This run uses the ASAP7 PDK with modified .lib files. The gates' delay, capacitance and power values were changed, so the results differ from those of the original ASAP7. The other PDK files (.lef, .gds, wire RC) are unchanged.

`config.mk`:
```
export PLATFORM = asap7
export DESIGN_NAME = move_cmd_scheduler
export DESIGN_NICKNAME = d
export VERILOG_FILES = /design/src/rtl/game_pkg.sv /design/src/rtl/btn_debounce.sv /design/src/rtl/move_cmd_scheduler.sv
export SDC_FILE = /design/constraint.sdc
export NUM_CORES = 1
export LEC_CHECK = 0
export BC_NLDM_LIB_FILES = /design/modified/asap7sc7p5t_AO_RVT_FF_nldm_211120.lib /design/modified/asap7sc7p5t_INVBUF_RVT_FF_nldm_220122.lib /design/modified/asap7sc7p5t_OA_RVT_FF_nldm_211120.lib /design/modified/asap7sc7p5t_SIMPLE_RVT_FF_nldm_211120.lib /design/modified/asap7sc7p5t_SEQ_RVT_FF_nldm_220123.lib
export BUFFER_PORTS_ARGS = -buffer_cell BUFx4_ASAP7_75t_R
export CORE_UTILIZATION = 30
export CORNER = BC
export DETAILED_ROUTE_END_ITERATION = 10
export SLEW_MARGIN = 20
export SYNTH_ARGS = -nofsm -noshare
export SYNTH_HDL_FRONTEND = slang
export SYNTH_SLANG_ARGS = --single-unit
```
`constraint.sdc`:
```
# times in ps, capacitances in fF
create_clock -name CLK_100M -period 555 [get_ports CLK_100M]
set_input_delay 138.75 -clock CLK_100M [delete_from_list [all_inputs] [get_ports CLK_100M]]
set_output_delay 138.75 -clock CLK_100M [all_outputs]
set_load 0.5 [all_outputs]
```
`src/rtl/game_pkg.sv`:
```
// Shared command encoding, FSM states and direction arbitration helpers
// for the front-end that feeds game_control.
package game_pkg;

    localparam int OP_R       = 0;
    localparam int OP_D       = 1;
    localparam int OP_L       = 2;
    localparam int OP_U       = 3;
    localparam int OP_RESTART = 4;
    localparam int OP_W       = 5;

    typedef enum logic [1:0] {
        S_IDLE  = 2'd0,
        S_ISSUE = 2'd1,
        S_WAIT  = 2'd2
    } state_t;

    typedef logic [OP_W-1:0] op_t;

    localparam op_t CMD_NONE    = 5'b00000;
    localparam op_t CMD_RESTART = 5'b10000;

    typedef struct packed {
        logic [3:0] win;     // one-hot winning direction, zero if none
        logic [2:0] lose_n;  // directions that lost this cycle
    } arb_t;

    // Fixed priority u > l > d > r.
    function automatic logic [3:0] dir_prio(input logic [3:0] d);
        logic [3:0] w;
        w = 4'b0;
        if (d[OP_U])      w[OP_U] = 1'b1;
        else if (d[OP_L]) w[OP_L] = 1'b1;
        else if (d[OP_D]) w[OP_D] = 1'b1;
        else if (d[OP_R]) w[OP_R] = 1'b1;
        return w;
    endfunction

    function automatic arb_t arbitrate(input logic [3:0] d);
        arb_t a;
        a.win    = dir_prio(d);
        a.lose_n = 3'($countones(d & ~a.win));
        return a;
    endfunction

endpackage

```
`src/rtl/btn_debounce.sv`:
```
// Two-flop synchroniser followed by a stability counter; the level only
// moves after DEBOUNCE_CYCLES consecutive samples of the new value.
module btn_debounce #(
    parameter int DEBOUNCE_CYCLES = 1000000
) (
    input  logic clk,
    input  logic rst,
    input  logic raw,
    output logic level
);

    localparam int CW = $clog2(DEBOUNCE_CYCLES + 1);

    logic [1:0]    sync_pipe;
    logic [CW-1:0] cnt;

    always_ff @(posedge clk or posedge rst) begin
        if (rst) begin
            sync_pipe <= 2'b00;
            cnt       <= '0;
            level     <= 1'b0;
        end else begin
            sync_pipe <= {sync_pipe[0], raw};
            // Any sample agreeing with the current level restarts the count.
            if (sync_pipe[1] != level) begin
                if (cnt == CW'(DEBOUNCE_CYCLES - 1)) begin
                    level <= sync_pipe[1];
                    cnt   <= '0;
                end else begin
                    cnt <= cnt + CW'(1);
                end
            end else begin
                cnt <= '0;
            end
        end
    end

endmodule

```
`src/rtl/move_cmd_scheduler.sv`:
```
// Debounces the five buttons, queues direction presses and issues them to
// the kernel one at a time; restart pre-empts the queue. MOVE_REPEAT_EN adds hold-to-repeat.
module move_cmd_scheduler
    import game_pkg::*;
#(
    parameter int DEBOUNCE_CYCLES = 1000000,
    parameter int FIFO_DEPTH      = 4,
    parameter int DROP_W          = 8
`ifdef MOVE_REPEAT_EN
    ,
    parameter int REPEAT_DELAY    = 50000000,
    parameter int REPEAT_PERIOD   = 15000000
`endif
) (
    input  logic                            CLK_100M,
    input  logic                            RST,
    input  logic [OP_W-1:0]                 btn_raw,
    input  logic                            gameover,
    input  logic                            cmd_ready,
    input  logic                            cmd_done,
    output logic                            cmd_valid,
    output logic [OP_W-1:0]                 cmd,
    output logic [$clog2(FIFO_DEPTH):0]     fifo_level,
    output logic [DROP_W-1:0]               dropped_cnt
);

    localparam int AW = $clog2(FIFO_DEPTH);
    localparam int LW = AW + 1;

    logic [OP_W-1:0] lvl, lvl_q, ev;
    logic [3:0]      dir_ev, cand;
    logic            restart_ev, restart_pend;
    arb_t            arb;
    logic            full, push, pop, drop_full;
    logic [2:0]      drop_inc;
    logic [DROP_W:0] drop_sum;
    logic [FIFO_DEPTH-1:0][3:0] mem;
    logic [AW-1:0]   wr_ptr, rd_ptr;
    state_t          state;

    for (genvar i = 0; i < OP_W; i++) begin : g_db
        btn_debounce #(.DEBOUNCE_CYCLES(DEBOUNCE_CYCLES)) u_db (
            .clk   (CLK_100M),
            .rst   (RST),
            .raw   (btn_raw[i]),
            .level (lvl[i])
        );
    end

    always_ff @(posedge CLK_100M or posedge RST) begin
        if (RST) lvl_q <= '0;
        else     lvl_q <= lvl;
    end

    assign ev         = lvl & ~lvl_q;
    assign restart_ev = ev[OP_RESTART];

`ifdef MOVE_REPEAT_EN
    localparam int RMAX = (REPEAT_DELAY > REPEAT_PERIOD) ? REPEAT_DELAY : REPEAT_PERIOD;
    localparam int RW   = $clog2(RMAX + 1);

    logic [3:0]    held_top, rep_dir, rep_ev;
    logic [RW-1:0] rep_cnt, rep_tgt;
    logic          rep_first;

    // A change of the top held direction (press, release or takeover) restarts the delay.
    assign held_top = dir_prio(lvl[3:0]);
    assign rep_tgt  = rep_first ? RW'(REPEAT_DELAY - 1) : RW'(REPEAT_PERIOD - 1);
    assign rep_ev   = (held_top == rep_dir && rep_cnt == rep_tgt) ? rep_dir : 4'b0;

    always_ff @(posedge CLK_100M or posedge RST) begin
        if (RST) begin
            rep_dir   <= 4'b0;
            rep_cnt   <= '0;
            rep_first <= 1'b1;
        end else if (held_top != rep_dir) begin
            rep_dir   <= held_top;
            rep_cnt   <= '0;
            rep_first <= 1'b1;
        end else if (rep_ev != 4'b0) begin
            rep_cnt   <= '0;
            rep_first <= 1'b0;
        end else if (rep_dir != 4'b0) begin
            rep_cnt <= rep_cnt + RW'(1);
        end
    end

    assign dir_ev = ev[OP_U:OP_R] | rep_ev;
`else
    assign dir_ev = ev[OP_U:OP_R];
`endif

    // Restart swallows same-cycle directions uncounted; gameover discards them silently.
    assign cand      = (restart_ev || gameover) ? 4'b0 : dir_ev;
    assign arb       = arbitrate(cand);
    assign full      = (fifo_level == LW'(FIFO_DEPTH));
    assign pop       = (state == S_IDLE) && !restart_pend && !restart_ev &&
                       (fifo_level != '0) && !gameover;
    assign push      = (arb.win != 4'b0) && (!full || pop);
    assign drop_full = (arb.win != 4'b0) && !push;
    assign drop_inc  = arb.lose_n + {2'b00, drop_full};
    assign drop_sum  = {1'b0, dropped_cnt} + (DROP_W+1)'(drop_inc);

    always_ff @(posedge CLK_100M or posedge RST) begin
        if (RST) dropped_cnt <= '0;
        else if (drop_sum[DROP_W]) dropped_cnt <= '1;
        else dropped_cnt <= drop_sum[DROP_W-1:0];
    end

    always_ff @(posedge CLK_100M) begin
        if (push) mem[wr_ptr] <= arb.win;
    end

    always_ff @(posedge CLK_100M or posedge RST) begin
        if (RST) begin
            wr_ptr     <= '0;
            rd_ptr     <= '0;
            fifo_level <= '0;
        end else if (restart_ev) begin
            wr_ptr     <= '0;
            rd_ptr     <= '0;
            fifo_level <= '0;
        end else begin
            if (push) wr_ptr <= wr_ptr + AW'(1);
            if (pop)  rd_ptr <= rd_ptr + AW'(1);
            case ({push, pop})
                2'b10:   fifo_level <= fifo_level + LW'(1);
                2'b01:   fifo_level <= fifo_level - LW'(1);
                default: fifo_level <= fifo_level;
            endcase
        end
    end

    always_ff @(posedge CLK_100M or posedge RST) begin
        if (RST) begin
            state        <= S_IDLE;
            cmd_valid    <= 1'b0;
            cmd          <= CMD_NONE;
            restart_pend <= 1'b0;
        end else begin
            if (restart_ev) restart_pend <= 1'b1;
            case (state)
                S_IDLE: begin
                    if (restart_pend || restart_ev) begin
                        cmd       <= CMD_RESTART;
                        cmd_valid <= 1'b1;
                        state     <= S_ISSUE;
                    end else if (pop) begin
                        cmd       <= {1'b0, mem[rd_ptr]};
                        cmd_valid <= 1'b1;
                        state     <= S_ISSUE;
                    end
                end
                S_ISSUE: begin
                    // A restart pressed during the transfer cycle stays pending.
                    if (cmd_ready) begin
                        cmd_valid <= 1'b0;
                        cmd       <= CMD_NONE;
                        if (cmd[OP_RESTART] && !restart_ev) restart_pend <= 1'b0;
                        state     <= S_WAIT;
                    end
                end
                S_WAIT: begin
                    if (cmd_done) state <= S_IDLE;
                end
                default: state <= S_IDLE;
            endcase
        end
    end

endmodule

```
`asap7_excerpts/config.mk`:
```
# From asap7/config.mk (excerpt)
# The design's config.mk overrides what is set with ?=.
export DONT_USE_CELLS          = *x1p*_ASAP7* *xp*_ASAP7*
export DONT_USE_CELLS          += SDF* ICG*
export IO_PLACER_H             ?= M4
export IO_PLACER_V             ?= M5
export MIN_ROUTING_LAYER       ?= M2
export MIN_CLK_ROUTING_LAYER   ?= M4
export MAX_ROUTING_LAYER       ?= M7
```
`asap7_excerpts/tech.lef`:
```
# From asap7/lef/asap7_tech_1x_201209.lef (excerpt)
LAYER M2
  TYPE ROUTING ;
  DIRECTION HORIZONTAL ;
  WIDTH 0.018 ;
  PITCH 0.045 0.036 ;
END M2
LAYER M3
  TYPE ROUTING ;
  DIRECTION VERTICAL ;
  PITCH 0.036 ;
  WIDTH 0.018 ;
END M3
LAYER M4
  TYPE ROUTING ;
  DIRECTION HORIZONTAL ;
  PITCH 0.048 ;
  WIDTH 0.024 ;
END M4
LAYER M5
  TYPE ROUTING ;
  DIRECTION VERTICAL ;
  PITCH 0.048 ;
  WIDTH 0.024 ;
END M5
LAYER M6
  TYPE ROUTING ;
  DIRECTION HORIZONTAL ;
  PITCH 0.064 ;
  WIDTH 0.032 ;
END M6
LAYER M7
  TYPE ROUTING ;
  DIRECTION VERTICAL ;
  PITCH 0.064 ;
  WIDTH 0.032 ;
  TYPE ROUTING ;
  DIRECTION VERTICAL ;
END M7
# From asap7/lef/asap7sc7p5t_28_R_1x_220121a.lef (excerpt)
SITE asap7sc7p5t
  CLASS CORE ;
  SIZE 0.054 BY 0.270 ;
END asap7sc7p5t
```
`asap7_excerpts/setRC.tcl`:
```
# From asap7/setRC.tcl (excerpt)
# Resistance in kohm and capacitance in fF, per um of wire. Final timing uses extracted values instead.
set_layer_rc -layer M2 -resistance 4.62311E-02 -capacitance 1.84542E-01
set_layer_rc -layer M3 -resistance 3.63251E-02 -capacitance 1.53955E-01
set_layer_rc -layer M4 -resistance 2.03083E-02 -capacitance 1.89434E-01
set_layer_rc -layer M5 -resistance 1.93005E-02 -capacitance 1.71593E-01
set_layer_rc -layer M6 -resistance 1.18619E-02 -capacitance 1.76146E-01
set_layer_rc -layer M7 -resistance 1.25311E-02 -capacitance 1.47030E-01
set_wire_rc -signal -resistance 3.23151E-02 -capacitance 1.73323E-01
set_wire_rc -clock -resistance 5.13971E-02 -capacitance 1.44549E-01
```
`asap7_excerpts/modified/cells.lib`:
```
/* modified .lib: these are not the original PDK's values */
/* Excerpt of the modified library that the flow read. Cells: for some kinds of gate, the type with
   the most instances after synthesis of run 1. Some cells of the worst setup path after synthesis
   of run 1 are included. Some of that path's arcs have their delay table, with only the index
   points near the path's slews and loads. Where several tables fit an arc's edges, the slowest sets
   its delay; tables that set no delay on this path are left out. Further tables are examples, with
   their first few index points only. Units and nominal conditions, the same in each file, are given
   once. Everything else is left out. */
/* /design/modified/asap7sc7p5t_AO_RVT_FF_nldm_211120.lib (modified) */
library (asap7sc7p5t_AO_RVT_FF_nldm_211120) {
  delay_model : table_lookup;
  capacitive_load_unit (1,ff);
  leakage_power_unit : "1pW";
  time_unit : "1ps";
  voltage_unit : "1V";
  nom_voltage : 0.77;
  lu_table_template (delay_template_7x7_x1) {
    variable_1 : input_net_transition;
    variable_2 : total_output_net_capacitance;
  }
  cell (AO21x1_ASAP7_75t_R) {
    area : 0.08748;
    leakage_power () {
      value : 62.3315;
    }
    pin (Y) {
      direction : output;
      function : "(A1 * A2) + (B)";
    }
    pin (A1) {
      direction : input;
      capacitance : 0.843211;
      rise_capacitance : 0.843211;
      fall_capacitance : 0.831772;
    }
    pin (A2) {
      direction : input;
      capacitance : 0.862475;
      rise_capacitance : 0.862475;
      fall_capacitance : 0.862241;
    }
    pin (B) {
      direction : input;
      capacitance : 0.86287;
      rise_capacitance : 0.852472;
      fall_capacitance : 0.86287;
    }
  }
  cell (AOI211x1_ASAP7_75t_R) {
    area : 0.17496;
    pin (Y) {
      direction : output;
      function : "(!A1 * !B * !C) + (!A2 * !B * !C)";
      timing () {
        related_pin : "A1";
        timing_sense : negative_unate;
        timing_type : combinational;
        cell_fall (delay_template_7x7_x1) {
          index_1 ("5, 10");
          index_2 ("2.88, 5.76, 11.52, 23.04");
          values ( \
            "15.6576, 24.7236, 42.6865, 78.5171", \
            "16.419, 25.442, 43.4363, 79.2457" \
          );
        }
      }
    }
    pin (A1) {
      direction : input;
      capacitance : 1.24545;
      rise_capacitance : 1.23366;
      fall_capacitance : 1.24545;
    }
    pin (A2) {
      direction : input;
      capacitance : 1.35592;
      rise_capacitance : 1.33441;
      fall_capacitance : 1.35592;
    }
    pin (B) {
      direction : input;
      capacitance : 1.3261;
      rise_capacitance : 1.30392;
      fall_capacitance : 1.3261;
    }
    pin (C) {
      direction : input;
      capacitance : 1.44116;
      rise_capacitance : 1.44116;
      fall_capacitance : 1.43892;
    }
  }
}
/* /design/modified/asap7sc7p5t_INVBUF_RVT_FF_nldm_220122.lib (modified) */
library (asap7sc7p5t_INVBUF_RVT_FF_nldm_211120) {
  lu_table_template (delay_template_7x7_x1) {
    variable_1 : input_net_transition;
    variable_2 : total_output_net_capacitance;
  }
  cell (BUFx2_ASAP7_75t_R) {
    area : 0.0729;
    leakage_power () {
      value : 66.9735;
    }
    pin (Y) {
      direction : output;
      function : "A";
    }
    pin (A) {
      direction : input;
      capacitance : 0.807859;
      rise_capacitance : 0.807859;
      fall_capacitance : 0.807388;
    }
  }
  cell (BUFx3_ASAP7_75t_R) {
    area : 0.08748;
    pin (Y) {
      direction : output;
      function : "A";
      timing () {
        related_pin : "A";
        timing_sense : positive_unate;
        timing_type : combinational;
        cell_fall (delay_template_7x7_x1) {
          index_1 ("5, 10, 20");
          index_2 ("5.76, 11.52");
          values ( \
            "11.2214, 14.4839", \
            "12.3151, 15.5788", \
            "14.4133, 17.6857" \
          );
        }
      }
    }
    pin (A) {
      direction : input;
      capacitance : 0.970918;
      rise_capacitance : 0.970712;
      fall_capacitance : 0.970918;
    }
  }
  cell (INVx1_ASAP7_75t_R) {
    area : 0.04374;
    leakage_power () {
      value : 21.5267;
    }
    pin (Y) {
      direction : output;
      function : "!A";
      timing () {
        related_pin : "A";
        timing_sense : negative_unate;
        timing_type : combinational;
        cell_fall (delay_template_7x7_x1) {
          index_1 ("5, 10");
          index_2 ("0.72, 1.44, 2.88");
          values ( \
            "3.09775, 4.21, 6.42137", \
            "3.90088, 5.23823, 7.504" \
          );
        }
      }
    }
    pin (A) {
      direction : input;
      capacitance : 0.786273;
      rise_capacitance : 0.78623;
      fall_capacitance : 0.786273;
    }
  }
}
/* /design/modified/asap7sc7p5t_OA_RVT_FF_nldm_211120.lib (modified) */
library (asap7sc7p5t_OA_RVT_FF_nldm_211120) {
  lu_table_template (delay_template_7x7_x1) {
    variable_1 : input_net_transition;
    variable_2 : total_output_net_capacitance;
  }
  cell (OA211x2_ASAP7_75t_R) {
    area : 0.11664;
    pin (Y) {
      direction : output;
      function : "(A1 * B * C) + (A2 * B * C)";
      timing () {
        related_pin : "B";
        timing_sense : positive_unate;
        timing_type : combinational;
        when : "(A1 * A2 * C)";
        cell_fall (delay_template_7x7_x1) {
          index_1 ("5, 10, 20");
          index_2 ("1.44, 2.88");
          values ( \
            "16.8768, 18.7769", \
            "17.922, 19.8199", \
            "19.9863, 21.8869" \
          );
        }
      }
    }
    pin (A1) {
      direction : input;
      capacitance : 0.649399;
      rise_capacitance : 0.643967;
      fall_capacitance : 0.649399;
    }
    pin (A2) {
      direction : input;
      capacitance : 0.684503;
      rise_capacitance : 0.68408;
      fall_capacitance : 0.684503;
    }
    pin (B) {
      direction : input;
      capacitance : 0.52442;
      rise_capacitance : 0.52442;
      fall_capacitance : 0.516349;
    }
    pin (C) {
      direction : input;
      capacitance : 0.536713;
      rise_capacitance : 0.536713;
      fall_capacitance : 0.52697;
    }
  }
  cell (OAI21x1_ASAP7_75t_R) {
    area : 0.11664;
    leakage_power () {
      value : 108.974;
    }
    pin (Y) {
      direction : output;
      function : "(!A1 * !A2) + (!B)";
    }
    pin (A1) {
      direction : input;
      capacitance : 1.48705;
      rise_capacitance : 1.48705;
      fall_capacitance : 1.4699;
    }
    pin (A2) {
      direction : input;
      capacitance : 1.2947;
      rise_capacitance : 1.29313;
      fall_capacitance : 1.2947;
    }
    pin (B) {
      direction : input;
      capacitance : 1.65467;
      rise_capacitance : 1.65392;
      fall_capacitance : 1.65467;
    }
  }
}
/* /design/modified/asap7sc7p5t_SIMPLE_RVT_FF_nldm_211120.lib (modified) */
library (asap7sc7p5t_SIMPLE_RVT_FF_nldm_250407) {
  lu_table_template (delay_template_7x7) {
    variable_1 : input_net_transition;
    variable_2 : total_output_net_capacitance;
  }
  power_lut_template (power_template_7x7) {
    variable_1 : input_transition_time;
    variable_2 : total_output_net_capacitance;
  }
  cell (AND3x1_ASAP7_75t_R) {
    area : 0.08748;
    cell_leakage_power : 82.5373;
    leakage_power () {
      value : 82.5373;
    }
    pin (Y) {
      direction : output;
      function : "(A * B * C)";
      internal_power () {
        related_pin : "C";
        rise_power (power_template_7x7) {
          index_1 ("5, 10");
          index_2 ("0.72, 1.44, 2.88");
          values ( \
            "0.336776, 0.345922, 0.356958", \
            "0.326846, 0.335893, 0.346963" \
          );
        }
      }
    }
    pin (A) {
      direction : input;
      capacitance : 0.672922;
      rise_capacitance : 0.671995;
      fall_capacitance : 0.672922;
    }
    pin (B) {
      direction : input;
      capacitance : 0.63082;
      rise_capacitance : 0.63082;
      fall_capacitance : 0.619314;
    }
    pin (C) {
      direction : input;
      capacitance : 0.66478;
      rise_capacitance : 0.66478;
      fall_capacitance : 0.652482;
    }
  }
  cell (AND5x1_ASAP7_75t_R) {
    area : 0.11664;
    pin (Y) {
      direction : output;
      function : "(A * B * C * D * E)";
      timing () {
        related_pin : "E";
        timing_sense : positive_unate;
        timing_type : combinational;
        cell_rise (delay_template_7x7) {
          index_1 ("5, 10, 20");
          index_2 ("5.76, 11.52, 23.04");
          values ( \
            "23.3592, 31.9523, 48.4077", \
            "23.7045, 32.2968, 48.7561", \
            "24.251, 32.8429, 49.305" \
          );
        }
      }
    }
    pin (A) {
      direction : input;
      capacitance : 0.582754;
      rise_capacitance : 0.580831;
      fall_capacitance : 0.582754;
    }
    pin (B) {
      direction : input;
      capacitance : 0.53667;
      rise_capacitance : 0.53667;
      fall_capacitance : 0.526235;
    }
    pin (C) {
      direction : input;
      capacitance : 0.535215;
      rise_capacitance : 0.535215;
      fall_capacitance : 0.52385;
    }
    pin (D) {
      direction : input;
      capacitance : 0.534883;
      rise_capacitance : 0.534883;
      fall_capacitance : 0.522895;
    }
    pin (E) {
      direction : input;
      capacitance : 0.577217;
      rise_capacitance : 0.577217;
      fall_capacitance : 0.564334;
    }
  }
  cell (FAx1_ASAP7_75t_R) {
    area : 0.20412;
    cell_leakage_power : 113.435;
    leakage_power () {
      value : 113.435;
    }
    pin (CON) {
      direction : output;
      function : "(!A * !B) + (!A * !CI) + (!B * !CI)";
      timing () {
        related_pin : "B";
        timing_sense : negative_unate;
        timing_type : combinational;
        when : "(!A * CI)";
        cell_rise (delay_template_7x7) {
          index_1 ("10, 20");
          index_2 ("1.44, 2.88, 5.76");
          values ( \
            "12.7306, 17.4782, 26.7962", \
            "14.5887, 19.3705, 28.7413" \
          );
        }
      }
    }
    pin (SN) {
      direction : output;
      function : "(A * B * !CI) + (A * !B * CI) + (!A * B * CI) + (!A * !B * !CI)";
    }
    pin (A) {
      direction : input;
      capacitance : 2.5541;
      rise_capacitance : 2.5541;
      fall_capacitance : 2.55175;
    }
    pin (B) {
      direction : input;
      capacitance : 2.80247;
      rise_capacitance : 2.79839;
      fall_capacitance : 2.80247;
    }
    pin (CI) {
      direction : input;
      capacitance : 2.06411;
      rise_capacitance : 2.0613;
      fall_capacitance : 2.06411;
    }
  }
  cell (NAND2x1_ASAP7_75t_R) {
    area : 0.08748;
    cell_leakage_power : 48.9253;
    leakage_power () {
      value : 48.9253;
    }
    pin (Y) {
      direction : output;
      function : "(!A) + (!B)";
      timing () {
        related_pin : "B";
        timing_sense : negative_unate;
        timing_type : combinational;
        cell_fall (delay_template_7x7) {
          index_1 ("20, 40");
          index_2 ("0.72, 1.44, 2.88");
          values ( \
            "5.72012, 7.56859, 10.5061", \
            "6.85053, 9.3312, 13.2168" \
          );
        }
      }
      internal_power () {
        related_pin : "B";
        rise_power (power_template_7x7) {
          index_1 ("5, 10");
          index_2 ("0.72, 1.44");
          values ( \
            "0.170935, 0.186887", \
            "0.155903, 0.169743" \
          );
        }
      }
    }
    pin (A) {
      direction : input;
      capacitance : 1.42425;
      rise_capacitance : 1.42425;
      fall_capacitance : 1.37981;
    }
    pin (B) {
      direction : input;
      capacitance : 1.42633;
      rise_capacitance : 1.4242;
      fall_capacitance : 1.42633;
    }
  }
  cell (NOR2x1_ASAP7_75t_R) {
    area : 0.08748;
    cell_leakage_power : 38.0745;
    leakage_power () {
      value : 38.0745;
    }
    pin (Y) {
      direction : output;
      function : "(!A * !B)";
    }
    pin (A) {
      direction : input;
      capacitance : 1.5579;
      rise_capacitance : 1.50543;
      fall_capacitance : 1.5579;
    }
    pin (B) {
      direction : input;
      capacitance : 1.57899;
      rise_capacitance : 1.57899;
      fall_capacitance : 1.57619;
    }
  }
  cell (NOR3x1_ASAP7_75t_R) {
    area : 0.16038;
    pin (Y) {
      direction : output;
      function : "(!A * !B * !C)";
      timing () {
        related_pin : "B";
        timing_sense : negative_unate;
        timing_type : combinational;
        cell_rise (delay_template_7x7) {
          index_1 ("10, 20");
          index_2 ("0.72, 1.44, 2.88");
          values ( \
            "8.40203, 10.1537, 13.5447", \
            "9.81634, 11.9065, 15.6515" \
          );
        }
      }
    }
    pin (A) {
      direction : input;
      capacitance : 2.05238;
      rise_capacitance : 2.05238;
      fall_capacitance : 2.04564;
    }
    pin (B) {
      direction : input;
      capacitance : 1.99698;
      rise_capacitance : 1.92652;
      fall_capacitance : 1.99698;
    }
    pin (C) {
      direction : input;
      capacitance : 1.9408;
      rise_capacitance : 1.86268;
      fall_capacitance : 1.9408;
    }
  }
  cell (OR3x1_ASAP7_75t_R) {
    area : 0.08748;
    cell_leakage_power : 59.7015;
    leakage_power () {
      value : 59.7015;
    }
    pin (Y) {
      direction : output;
      function : "(A) + (B) + (C)";
    }
    pin (A) {
      direction : input;
      capacitance : 0.745212;
      rise_capacitance : 0.745212;
      fall_capacitance : 0.743812;
    }
    pin (B) {
      direction : input;
      capacitance : 0.699033;
      rise_capacitance : 0.685664;
      fall_capacitance : 0.699033;
    }
    pin (C) {
      direction : input;
      capacitance : 0.736746;
      rise_capacitance : 0.721806;
      fall_capacitance : 0.736746;
    }
  }
  cell (OR4x2_ASAP7_75t_R) {
    area : 0.11664;
    pin (Y) {
      direction : output;
      function : "(A) + (B) + (C) + (D)";
      timing () {
        related_pin : "C";
        timing_sense : positive_unate;
        timing_type : combinational;
        cell_fall (delay_template_7x7) {
          index_1 ("20, 40, 80");
          index_2 ("5.76, 11.52");
          values ( \
            "25.375, 30.5308", \
            "27.4103, 32.5641", \
            "30.7961, 36.0613" \
          );
        }
      }
    }
    pin (A) {
      direction : input;
      capacitance : 0.748926;
      rise_capacitance : 0.748926;
      fall_capacitance : 0.747618;
    }
    pin (B) {
      direction : input;
      capacitance : 0.699926;
      rise_capacitance : 0.686591;
      fall_capacitance : 0.699926;
    }
    pin (C) {
      direction : input;
      capacitance : 0.697319;
      rise_capacitance : 0.683415;
      fall_capacitance : 0.697319;
    }
    pin (D) {
      direction : input;
      capacitance : 0.717875;
      rise_capacitance : 0.702255;
      fall_capacitance : 0.717875;
    }
  }
  cell (TIEHIx1_ASAP7_75t_R) {
    area : 0.04374;
    cell_leakage_power : 0.795658;
    leakage_power () {
      value : 0.795658;
    }
    pin (H) {
      direction : output;
      function : "1";
    }
  }
  cell (XNOR2x2_ASAP7_75t_R) {
    area : 0.16038;
    pin (Y) {
      direction : output;
      function : "(A * B) + (!A * !B)";
      timing () {
        related_pin : "B";
        timing_sense : non_unate;
        timing_type : combinational;
        cell_rise (delay_template_7x7) {
          index_1 ("10, 20, 40");
          index_2 ("1.44, 2.88, 5.76, 11.52");
          values ( \
            "14.5712, 16.0894, 18.8143, 23.9996", \
            "16.3361, 17.8535, 20.5804, 25.7664", \
            "18.7493, 20.2682, 22.9965, 28.1828" \
          );
        }
      }
    }
    pin (A) {
      direction : input;
      capacitance : 1.29869;
      rise_capacitance : 1.291;
      fall_capacitance : 1.29869;
    }
    pin (B) {
      direction : input;
      capacitance : 1.21721;
      rise_capacitance : 1.21721;
      fall_capacitance : 1.10186;
    }
  }
  cell (XOR2x2_ASAP7_75t_R) {
    area : 0.16038;
    cell_leakage_power : 162.452;
    leakage_power () {
      value : 162.452;
    }
    pin (Y) {
      direction : output;
      function : "(A * !B) + (!A * B)";
    }
    pin (A) {
      direction : input;
      capacitance : 1.19499;
      rise_capacitance : 1.10246;
      fall_capacitance : 1.19499;
    }
    pin (B) {
      direction : input;
      capacitance : 1.29809;
      rise_capacitance : 1.29809;
      fall_capacitance : 1.29024;
    }
  }
}
/* /design/modified/asap7sc7p5t_SEQ_RVT_FF_nldm_220123.lib (modified) */
library (asap7sc7p5t_SEQ_RVT_FF_nldm_220123) {
  lu_table_template (delay_template_7x7) {
    variable_1 : input_net_transition;
    variable_2 : total_output_net_capacitance;
  }
  power_lut_template (passive_power_template_7x1) {
    variable_1 : input_transition_time;
  }
  cell (DFFASRHQNx1_ASAP7_75t_R) {
    area : 0.37908;
    leakage_power () {
      value : 141.097;
    }
    pin (QN) {
      direction : output;
      function : "IQN";
      timing () {
        related_pin : "CLK";
        timing_sense : non_unate;
        timing_type : rising_edge;
        cell_rise (delay_template_7x7) {
          index_1 ("5, 10, 20");
          index_2 ("0.72, 1.44");
          values ( \
            "30.294, 33.1902", \
            "31.5364, 34.4408", \
            "33.7568, 36.6615" \
          );
        }
      }
    }
    pin (CLK) {
      direction : input;
      capacitance : 0.488057;
      rise_capacitance : 0.488057;
      fall_capacitance : 0.487869;
      internal_power () {
        when : "(!D * !RESETN * !SETN * !QN)";
        rise_power (passive_power_template_7x1) {
          index_1 ("5, 10");
          values ( \
            "0.19401, 0.191203" \
          );
        }
      }
    }
    pin (D) {
      direction : input;
      capacitance : 0.604726;
      rise_capacitance : 0.604726;
      fall_capacitance : 0.601896;
    }
    pin (RESETN) {
      direction : input;
      capacitance : 0.778822;
      rise_capacitance : 0.778822;
      fall_capacitance : 0.776294;
    }
    pin (SETN) {
      direction : input;
      capacitance : 1.12953;
      rise_capacitance : 1.12725;
      fall_capacitance : 1.12953;
    }
    ff (IQN,IQNN) {
      clear : "!SETN";
      clocked_on : "CLK";
      next_state : "!D";
      preset : "!RESETN";
    }
  }
}
```
Results with the modified .lib:
; Cells and area after synthesis of run 1, for the excerpt's cell types
[synth_cell_usage]
columns = lib_cell, n, total_area_um2
row1 = DFFASRHQNx1, 144, 54.588
row2 = NAND2x1, 102, 8.923
row3 = AND3x1, 89, 7.786
row4 = INVx1, 66, 2.887
row5 = OR3x1, 46, 4.024
row6 = AO21x1, 27, 2.362
row7 = OAI21x1, 26, 3.033
row8 = XOR2x2, 20, 3.208
row9 = NOR2x1, 17, 1.487
row10 = BUFx2, 12, 0.875
row11 = XNOR2x2, 6, 0.962
row12 = OA211x2, 6, 0.700
row13 = BUFx3, 5, 0.437
row14 = AND5x1, 4, 0.467
row15 = FAx1, 2, 0.408
row16 = AOI211x1, 2, 0.350
row17 = NOR3x1, 2, 0.321
row18 = OR4x2, 2, 0.233
row19 = TIEHIx1, 1, 0.044
row20 = types not in the excerpt (23), 166, 19.945
row21 = total, 745, 113.039

; Cell delays on the worst setup path before layout of run 1
; Ideal clock, no wire load.
[synth_launch]
kind = in2reg
port_arrival_ps = 138.8
[synth_arcs]
columns = lib_cell, pins, edge_in_out, in_slew_ps, fanout, load_cap_fF, cell_delay_ps, t_out_ps
row1 = INVx1, A to Y, rise to fall, 0.0, 2, 1.27, 3.0, 141.7
row2 = OA211x2, B to Y, fall to fall, 4.5, 1, 0.97, 16.2, 157.9
row3 = BUFx3, A to Y, fall to fall, 6.6, 10, 9.72, 13.8, 171.7
row4 = NOR3x1, B to Y, fall to rise, 13.0, 3, 2.83, 14.0, 185.7
row5 = NAND2x1, B to Y, rise to fall, 25.9, 1, 2.80, 11.1, 196.9
row6 = FAx1, B to CON, fall to rise, 14.7, 3, 2.48, 17.0, 213.9
row7 = XNOR2x2, B to Y, rise to rise, 28.1, 2, 3.39, 19.3, 233.2
row8 = AND2x2, B to Y, rise to rise, 10.0, 2, 1.21, 8.4, 241.7
row9 = AND5x1, E to Y, rise to rise, 4.2, 1, 1.23, 16.6, 258.2
row10 = AOI211x1, A1 to Y, rise to fall, 8.3, 8, 8.45, 33.6, 291.8
row11 = OR4x2, C to Y, fall to fall, 65.6, 4, 5.84, 29.7, 321.4
row12 = NAND2x1, A to Y, fall to rise, 14.6, 1, 0.60, 7.9, 329.3
[synth_path_end]
arrival_time_ps = 329.3
t_required_ps = 542.9
setup_slack_ps = 213.5

Results with the modified .lib:
==> results.sh, run 1 <==
export IMPL_synthSimpleGateAreaFrac_pct=30.7
export IMPL_clock_latency_ps=50
export IMPL_grt_pass1_wl_um=3090
export IMPL_top_usage_layer="M2"
export IMPL_fillers=1729
export IMPL_synth_comb_area_leader="simple AND/OR/NAND/NOR gates"
export IMPL_place_congestion=0.536
export IMPL_die_w_um=21.4
export IMPL_hold_path_cell_count=1
export IMPL_place_ws_ps=192
export IMPL_final_cells=1074
export IMPL_synthAdderAreaFrac_pct=0.361
export IMPL_critPathArrivalTime_ps=352
export IMPL_m3_usage_pct=9.97
export IMPL_finalMaxSlewViolations=0
export IMPL_dieArea_um2=458
export IMPL_tritoncts="done"
export IMPL_syn_area_um2=113
export IMPL_avgSynthCellArea_um2=0.152
export IMPL_hold_slack_ps=25.2
export IMPL_min_path_type="reg -> reg"
export IMPL_yosysSeqAreaShare_pct=52.4
export IMPL_hold_violations=0
export IMPL_cts_hold_buf=0
export IMPL_postPlaceCellArea_um2=126
export IMPL_timing_final_crit_share_pct=57.9
export IMPL_wire_per_inst_um=1.71
export IMPL_drv_cap=0
export IMPL_grt_max_degree=49
export IMPL_grtUsagem2_pct=11.9
export IMPL_first_pass_iters=3
export IMPL_syn2layout_area_growth_pct=15.8
export IMPL_cts_resized=0
export IMPL_setup_viol=0
export IMPL_io_buffers=26
export IMPL_cts_root_buf="BUFx4"
export IMPL_core_area_um2=371
export IMPL_worst_path_max_fanout=10
export IMPL_gr_usage_m4_pct=1.38
export IMPL_clk_pin_slew_ps=10
export IMPL_ir_worst_vdd_v=0.00198
export IMPL_ant_nets=0
export IMPL_track_usage_pct=5.04
export IMPL_async_flop_share_pct=90.0
export IMPL_drive_above_1_share_pct=20.2
export IMPL_viasPerCell=6.57
export IMPL_yosys_cell_types_count=42
export IMPL_period_needed_ps=321
export IMPL_initial_core_util_pct=30.5
export IMPL_path_class="in -> reg"
export IMPL_rsz0062_at_grt="false"
export IMPL_drt_wl_total_um=1840
export IMPL_num_nets_final=931
export IMPL_synth_xor_area_share_pct=4.00
export IMPL_leakagePower_nw=57.5
export IMPL_synthCells=745
export IMPL_numCtsBuffers=17
export IMPL_dieHeight_um=21.4
export IMPL_worstPathRequired_ps=586
export IMPL_max_freq_mhz=3110
export IMPL_cts_setup_buffers=0
export IMPL_timing_slew_headroom_pct=63.8
export IMPL_antenna_cells=0
export IMPL_grt_pass1_vias=6556
export IMPL_yosys_register_bits=160
export IMPL_pin_count=27
export IMPL_via_count=7056
export IMPL_num_rows=71
export IMPL_fin_ws_ps=234
export IMPL_startpoint_type="input pin"
export IMPL_post_route_drc_count=0
export IMPL_dp_cells=1042
export IMPL_final_cell_mix="DFFASRHQNx1, TIEHIx1, NAND2x1"
export IMPL_dp_hpwl_um=1310
export IMPL_drt_iter0_markers=177
export IMPL_htreeDepth=4
export IMPL_end_kind="register"
export IMPL_setup_tns_ps=0
export IMPL_status="completed"
export IMPL_synthFlopType="DFFASRHQNx1"
export IMPL_cts_sinks=160
export IMPL_ff2ff_path_depth=11
export IMPL_overflow=0
export IMPL_finalClockSkew_ps=6.61
export IMPL_post_route_cell_area_um2=131
export IMPL_synth_compound_area_share_pct=8.58
export IMPL_clk_path_buf_depth=2
export IMPL_worst_pin_slew_ps=116
export IMPL_synth_warnings=1
export IMPL_power_density_nw_per_um2=4510
## layout make-up
type                            count  area (µm²)  area share, %
Clock buffer                       23        4.49           3.43
Clock inverter                      9       0.671          0.513
Inverter                           69        3.13           2.40
Multi-Input combinational cell    498        49.3           37.7
Sequential cell                   160        59.3           45.3
Tap cell                          142        4.14           3.16
Tie cell                          144        6.30           4.81
Timing Repair Buffer               29        3.56           2.72
## metrics by stage
stage / power, mW / util, %
after floorplan: 0.204 / -
after global placement: 0.210 / 33.7
after detailed placement: 0.213 / 33.9
after CTS: 0.598 / 35.3
after global routing: 0.614 / 35.3
final: 0.590 / 35.3
## metal layers
metal  wire length [µm]  vias up
M7                    0        -
M6                    0        0
M5                   37        0
M4                   99       25
M3                  923      237
M2                  778     4063
M1                    -     2731
## cell families (layout without fill, tap and decap cells)
logic type	after synthesis	count (layout)
other	1	144
xor gates and xnor gates	28	28
DFF	160	160
adders and majority gates	2	2
buffers and inverters	86	130
and+or+nand+nor	378	378
AOI/OAI and AO/OA	90	90
## worst max-delay path, stage by stage
cell and delay [ps]:
BUFx4 11, INVx1 4, OA211x2 26, NOR3x1 17, NAND2x1 12, FAx1 18
XNOR2x2 20, AND2x2 9, AND5x1 17, AOI211x1 36, OR4x2 31, NAND2x1 8
## flip-flops by register name, summed over array words and instances, names as in the netlist, 3 cells and up
signal	count
g_db.u_db.cnt	100
mem	16
g_db.u_db.sync_pipe	10
dropped_cnt	8
cmd	5
g_db.u_db.level	5
lvl_q	5
fifo_level	3
## power breakdown
group / switching [mW] / internal (mW) / leakage [nW] / total (mW)
combinational: 0.0286 / 0.0118 / 41.5 / 0.0404
clock: 0.181 / 0.200 / 3.58 / 0.381
sequential: 0.00683 / 0.162 / 12.4 / 0.169
total: 0.217 / 0.374 / 57.5 / 0.590
## worst paths after layout
| kind | from | to | slack, ps |
|---|---|---|---|
| min | g_db[3].u_db.sync_pipe[0]$_DFF_PP0_ | g_db[3].u_db.sync_pipe[1]$_DFF_PP0_ | 25 |
| min in group asynchronous | RST | g_db[2].u_db.sync_pipe[0]$_DFF_PP0_ | 98 |
| max reg2reg | state[0]$_DFFE_PP0P_ | dropped_cnt[2]$_DFF_PP0_ | 276 |
| min reg2reg | g_db[3].u_db.sync_pipe[0]$_DFF_PP0_ | g_db[3].u_db.sync_pipe[1]$_DFF_PP0_ | 25 |
| max in group asynchronous | RST | g_db[0].u_db.cnt[9]$_DFF_PP0_ | 358 |
| max | gameover | dropped_cnt[2]$_DFF_PP0_ | 234 |
## cell usage after synthesis (all sizes together) (17+ instances only)
cell type | n | area, µm²
AO21 | 27 | 2.36
OR2 | 35 | 3.18
AND3 | 89 | 7.79
DFFASRHQN | 144 | 54.6
NOR2 | 17 | 1.49
AND2 | 30 | 2.68
OAI21 | 26 | 3.03
INV | 69 | 3.12
OA21 | 20 | 2.04
AND4 | 18 | 1.84
BUF | 17 | 1.31
OR3 | 49 | 4.39
NAND2 | 102 | 8.92
XOR2 | 21 | 3.38
Note: power is estimated with default switching activity, not from simulation.
==> inputs of run 2 (changes only) <==
==> constraint.sdc (replaced) <==
# times in ps, capacitances in fF
create_clock -name CLK_100M -period 320 [get_ports CLK_100M]
set_input_delay 80 -clock CLK_100M [delete_from_list [all_inputs] [get_ports CLK_100M]]
set_output_delay 80 -clock CLK_100M [all_outputs]
set_load 0.5 [all_outputs]
Results with the modified .lib:
==> results.sh, run 2 (same netlist as run 1, synthesis figures left out) <==
export IMPL_numCtsBuffers=17
export IMPL_dieArea_um2=458
export IMPL_worst_pin_slew_ps=112
export IMPL_die_w_um=21.4
export IMPL_dieHeight_um=21.4
export IMPL_critPathArrivalTime_ps=306
export IMPL_hold_violations=0
export IMPL_worstPathRequired_ps=357
export IMPL_fin_ws_ps=51.0
export IMPL_startpoint_type="register"
export IMPL_post_route_drc_count=0
export IMPL_intPower_mw=0.575
export IMPL_timing_final_crit_share_pct=84.1
export IMPL_syn2layout_area_growth_pct=14.7
export IMPL_worst_path_max_fanout=8
export IMPL_drv_cap=0
export IMPL_drt_wl_total_um=1800
export IMPL_core_area_um2=371
export IMPL_cts_resized=0
export IMPL_dp_hpwl_um=1270
export IMPL_path_class="reg -> reg"
export IMPL_wire_per_inst_um=1.67
export IMPL_top_register="g_db.u_db.cnt"
export IMPL_finalClockSkew_ps=11.3
export IMPL_final_cell_mix="DFFASRHQNx1, TIEHIx1, NAND2x1"
export IMPL_clock_latency_ps=53
export IMPL_place_congestion=0.538
export IMPL_place_ws_ps=22.4
export IMPL_antenna_cells=0
export IMPL_drive_above_1_share_pct=20.1
export IMPL_combPwrFrac_pct=7.0
export IMPL_num_nets_final=931
export IMPL_rsz0062_at_grt="false"
export IMPL_cts_hold_buf=0
export IMPL_io_buffers=26
export IMPL_reg_top3="g_db.u_db.cnt: 100 flops, mem: 16 flops, g_db.u_db.sync_pipe: 10 flops"
export IMPL_cts_sinks=160
export IMPL_min_path_type="reg -> reg"
export IMPL_cts_setup_buffers=0
export IMPL_grt_max_degree=72
export IMPL_setup_tns_ps=0
export IMPL_max_freq_mhz=3720
export IMPL_htreeDepth=4
export IMPL_viasPerCell=6.49
export IMPL_first_pass_iters=4
export IMPL_leakagePower_nw=56.5
export IMPL_grt_pass1_wl_um=2980
export IMPL_drt_iter0_markers=116
export IMPL_power_density_nw_per_um2=7340
export IMPL_grt_pass1_vias=6404
export IMPL_p_seq_share_pct=30.8
export IMPL_final_cells=1074
export IMPL_tritoncts="done"
export IMPL_switching_share_pct=39.6
export IMPL_via_count=6969
export IMPL_dp_cells=1042
export IMPL_timing_slew_headroom_pct=64.8
export IMPL_num_rows=71
export IMPL_cts_root_buf="BUFx4"
export IMPL_fillers=1773
export IMPL_largest_reg_flops=100
export IMPL_setup_viol=0
export IMPL_track_usage_pct=4.89
export IMPL_finalMaxSlewViolations=0
export IMPL_clk_pin_slew_ps=10
export IMPL_initial_core_util_pct=30.5
export IMPL_status="completed"
export IMPL_power_share_clock_pct=62.2
export IMPL_overflow=0
export IMPL_clk_path_buf_depth=2
export IMPL_period_needed_ps=269
export IMPL_ir_worst_vdd_v=0.00316
export IMPL_end_kind="register"
export IMPL_pin_count=27
export IMPL_power_switching_mw=0.376
export IMPL_ant_nets=0
==> run 2: cell count changes in the layout (fill, tap and decap cells not counted) <==
cell,before,now
INVx3,5,8
INVx4,4,5
BUFx16f,2,0
BUFx5,2,1
BUFx4,28,27
BUFx3,0,2
INVx1,67,68
BUFx12,2,0
BUFx24,1,0
==> run 2: through the flow <==
stage	power, mW	cell area, µm²	utilization [%]	hold WS (ps)
after floorplan	0.353	119	-	24.3
after global placement	0.365	125	33.8	25.1
after detailed placement	0.365	125	33.8	24.9
after CTS	0.963	130	35.0	23.5
after global routing	0.991	130	35.0	23.0
final	0.951	130	35.0	22.0
==> run 2: power groups by stage <==
| stage | combinational [mW] | clock, mW | sequential [mW] |
|---|---|---|---|
| 2_1_floorplan | 0.0554 | 0 | 0.298 |
| 3_3_place_gp | 0.0664 | 0 | 0.299 |
| 3_5_place_dp | 0.0669 | 0 | 0.299 |
| 4_1_cts | 0.0670 | 0.602 | 0.293 |
| 5_1_grt | 0.0720 | 0.625 | 0.293 |
| 6_report | 0.0667 | 0.592 | 0.293 |
==> run 2: final cells by class <==
type                            count  area, µm²  area share [%]
Sequential cell                   160       59.3            45.7
Inverter                           69       3.13            2.42
Clock inverter                     14       1.02           0.787
Timing Repair Buffer               29       2.97            2.29
Tap cell                          142       4.14            3.19
Tie cell                          144       6.30            4.86
Clock buffer                       18       3.48            2.69
Multi-Input combinational cell    498       49.3            38.0
==> run 2: path summary, 6_finish.rpt <==
path,cells after the start,from,slack (ps),endpoint
setup / recovery,11,g_db[4].u_db.level$_DFFE_PP0P_,51,dropped_cnt[2]$_DFF_PP0_
hold / removal,1,g_db[1].u_db.sync_pipe[0]$_DFF_PP0_,22,g_db[1].u_db.sync_pipe[1]$_DFF_PP0_
setup reg to reg,11,g_db[4].u_db.level$_DFFE_PP0P_,51,dropped_cnt[2]$_DFF_PP0_
hold reg to reg,1,g_db[1].u_db.sync_pipe[0]$_DFF_PP0_,22,g_db[1].u_db.sync_pipe[1]$_DFF_PP0_
max in group asynchronous,3,RST,203,g_db[4].u_db.cnt[19]$_DFF_PP0_
min in group asynchronous,2,RST,45,g_db[2].u_db.sync_pipe[0]$_DFF_PP0_
==> run 2: per-layer routing <==
layer  up-vias  wire length (µm)  GRT usage, %
M7           -                 0             0
M6           0                 0             0
M5           0                32          1.34
M4          32               105          1.30
M3         233               876          9.44
M2        3974               780          11.9
M1        2730                 -             -
==> run 2: worst max-delay path, cell delays in order (launching register included) <==
cell and delay [ps]:
DFFASRHQNx1 46, INVx1 16, AO21x1 23, AOI21x1 18, NAND2x1 16, FAx1 44
XNOR2x2 20, NOR2x1 12, FAx1 14, XOR2x2 19, XNOR2x2 17, NAND2x1 5
==> inputs of run 3 (changes only) <==
--- a/config.mk
+++ b/config.mk
@@ -5,6 +5,7 @@
 export SDC_FILE = /design/constraint.sdc
 export NUM_CORES = 1
 export LEC_CHECK = 0
+export ABC_AREA = 1
 export BC_NLDM_LIB_FILES = /design/modified/asap7sc7p5t_AO_RVT_FF_nldm_211120.lib /design/modified/asap7sc7p5t_INVBUF_RVT_FF_nldm_220122.lib /design/modified/asap7sc7p5t_OA_RVT_FF_nldm_211120.lib /design/modified/asap7sc7p5t_SIMPLE_RVT_FF_nldm_211120.lib /design/modified/asap7sc7p5t_SEQ_RVT_FF_nldm_220123.lib
 export BUFFER_PORTS_ARGS = -buffer_cell BUFx4_ASAP7_75t_R
 export CORE_UTILIZATION = 30
==> constraint.sdc (replaced) <==
# times in ps, capacitances in fF
create_clock -name CLK_100M -period 250 [get_ports CLK_100M]
set_input_delay 62.5 -clock CLK_100M [delete_from_list [all_inputs] [get_ports CLK_100M]]
set_output_delay 62.5 -clock CLK_100M [all_outputs]
set_load 0.5 [all_outputs]
Results with the modified .lib:
==> results.sh, run 3 <==
export IMPL_grt_pass1_wl_um=3280
export IMPL_leakagePower_nw=67.1
export IMPL_setup_viol=0
export IMPL_worst_path_max_fanout=4
export IMPL_hold_violations=0
export IMPL_timing_final_crit_share_pct=94.9
export IMPL_wire_per_inst_um=1.52
export IMPL_startpoint_type="register"
export IMPL_ff2ff_path_depth=15
export IMPL_dieArea_um2=487
export IMPL_avgSynthCellArea_um2=0.133
export IMPL_grt_max_degree=46
export IMPL_track_usage_pct=5.06
export IMPL_critPathArrivalTime_ps=271
export IMPL_reg2reg_slack_ps=13
export IMPL_synthCells=907
export IMPL_clk_path_buf_depth=2
export IMPL_rr_endpoint="dropped_cnt[1]$_DFF_PP0_"
export IMPL_initial_core_util_pct=30.2
export IMPL_core_area_um2=400
export IMPL_viasPerCell=6.11
export IMPL_finalMaxSlewViolations=0
export IMPL_synthAdderAreaFrac_pct=0.338
export IMPL_min_path_type="in -> reg"
export IMPL_netlist_top_cell_by_area="DFFASRHQNx1"
export IMPL_synthFlopType="DFFASRHQNx1"
export IMPL_post_route_cell_area_um2=141
export IMPL_drv_cap=0
export IMPL_setup_tns_ps=0
export IMPL_end_kind="register"
export IMPL_synth_comb_area_leader="simple AND/OR/NAND/NOR gates"
export IMPL_ir_worst_vdd_v=0.00592
export IMPL_io_buffers=26
export IMPL_first_pass_iters=4
export IMPL_ys_top_cells_by_count="INVx1, DFFASRHQNx1, AND3x1"
export IMPL_ant_nets=0
export IMPL_drt_wl_total_um=1930
export IMPL_path_class="reg -> reg"
export IMPL_hold_path_cell_count=1
export IMPL_yosysSeqAreaShare_pct=49.1
export IMPL_final_cell_mix="INVx1, DFFASRHQNx1, TIEHIx1"
export IMPL_antenna_cells=0
export IMPL_worstPathRequired_ps=283
export IMPL_power_density_nw_per_um2=11400
export IMPL_pin_count=27
export IMPL_synth_compound_area_share_pct=13.7
export IMPL_rsz0062_at_grt="false"
export IMPL_period_needed_ps=237
export IMPL_yosys_cell_types_count=36
export IMPL_r2r_start="g_db[3].u_db.level$_DFFE_PP0P_"
export IMPL_clock_latency_ps=48
export IMPL_status="completed"
export IMPL_drive_above_1_share_pct=20.5
export IMPL_synth_warnings=1
export IMPL_largest_reg_flops=100
export IMPL_num_nets_final=1121
export IMPL_synth_top_cell_area_share_pct=45.2
export IMPL_numCtsBuffers=17
export IMPL_die_w_um=22.1
export IMPL_syn_area_um2=121
export IMPL_reg_top3="g_db.u_db.cnt: 100 flops, mem: 16 flops, g_db.u_db.sync_pipe: 10 flops"
export IMPL_cts_resized=0
export IMPL_async_flop_share_pct=90.0
export IMPL_max_freq_mhz=4210
export IMPL_postPlaceCellArea_um2=135
export IMPL_ys_top_cells_by_area="DFFASRHQNx1, AND3x1, INVx1, AO21x1, AND2x2"
export IMPL_num_rows=74
export IMPL_min_from="btn_raw[0]"
export IMPL_timing_slew_headroom_pct=73.2
export IMPL_dp_hpwl_um=1460
export IMPL_yosys_cell_count_top_type="INVx1"
export IMPL_overflow=0
export IMPL_cts_root_buf="BUFx4"
export IMPL_place_congestion=0.549
export IMPL_dieHeight_um=22.1
export IMPL_final_common_cell="INVx1"
export IMPL_drt_iter0_markers=195
export IMPL_syn2layout_area_growth_pct=16.8
export IMPL_min_to="g_db[0].u_db.sync_pipe[0]$_DFF_PP0_"
export IMPL_synthSimpleGateAreaFrac_pct=25.0
export IMPL_clk_pin_slew_ps=11
export IMPL_htreeDepth=4
export IMPL_cts_setup_buffers=0
export IMPL_cts_hold_buf=0
export IMPL_via_count=7763
export IMPL_yosys_register_bits=160
export IMPL_finalClockSkew_ps=4.15
export IMPL_top_register="g_db.u_db.cnt"
export IMPL_grt_pass1_vias=7297
export IMPL_cts_sinks=160
export IMPL_synth_xor_area_share_pct=2.39
export IMPL_post_route_drc_count=0
export IMPL_worst_pin_slew_ps=85.8
export IMPL_tritoncts="done"
==> run 3: how the worst max path moves through the flow <==
stage                                    from                       end  cells after the start
3_5_place_dp                         gameover  dropped_cnt[1]$_DFF_PP0_                     16
6_report       g_db[3].u_db.level$_DFFE_PP0P_  dropped_cnt[1]$_DFF_PP0_                     15
4_1_cts        g_db[3].u_db.level$_DFFE_PP0P_  dropped_cnt[1]$_DFF_PP0_                     15
3_3_place_gp                         gameover  dropped_cnt[1]$_DFF_PP0_                     16
2_1_floorplan                        gameover  dropped_cnt[1]$_DFF_PP0_                     14
5_1_grt                  state[0]$_DFFE_PP0P_  dropped_cnt[1]$_DFF_PP0_                     14
==> run 3: cell type report <==
class                   instances  area (µm²)
inverters                     227        10.3
clock inverters                 9       0.948
multi-input cells             508        50.1
fillers                      1891         259
repair buffers                 51        4.90
well taps                     148        4.32
clock buffers                  23        4.88
flip-flops and latches        160        59.3
tie cells                     144        6.30
==> run 3: where the power goes <==
part           switching [mW]  internal [mW]
clock network           0.421          0.485
registers              0.0229          0.389
logic                   0.176          0.105
total                   0.620          0.980
==> run 3: metal layers <==
layer	global-route usage (%)	up-vias	wire, µm
M1	-	3130	-
M2	11.9	4397	832
M3	10.2	210	961
M4	1.43	26	107
M5	1.32	0	32
M6	0	0	0
M7	0	-	0
==> run 3: stage by stage <==
| stage | utilization, % | worst slack [ps] | std cells | power (mW) | hold slack [ps] |
|---|---|---|---|---|---|
| final | 35.2 | 12.7 | 1270 | 1.60 | 15.7 |
| after global routing | 35.2 | 1.05 | 1270 | 1.67 | 12.6 |
| after floorplan | - | -16.5 | 1050 | 0.647 | 24.3 |
| after global placement | 33.7 | -2.54 | 1236 | 0.700 | 24.4 |
| after CTS | 35.2 | 9.69 | 1268 | 1.62 | 12.4 |
| after detailed placement | 33.7 | -4.13 | 1236 | 0.703 | 24.7 |
==> run 3: worst max-delay path, cell delays in order (launching register included) <==
cell and delay [ps]:
DFFASRHQNx1 41, INVx2 10, NAND2x2 12, AND2x2 11, AND4x2 15, INVx2 4, AO21x1 15, FAx1 26
INVx1 6, OR4x1 19, INVx2 5, OR2x2 10, NOR2x2 9, FAx1 21, BUFx3 12, NAND2x2 4
==> run 3: cells by family after synthesis <==
group	Yosys count
flip-flops	160
AND/OR/NAND/NOR	327
XOR/XNOR	18
other	1
buffers and inverters	238
adder cells (fa/ha/maj)	2
AO/OA/AOI/OAI	161
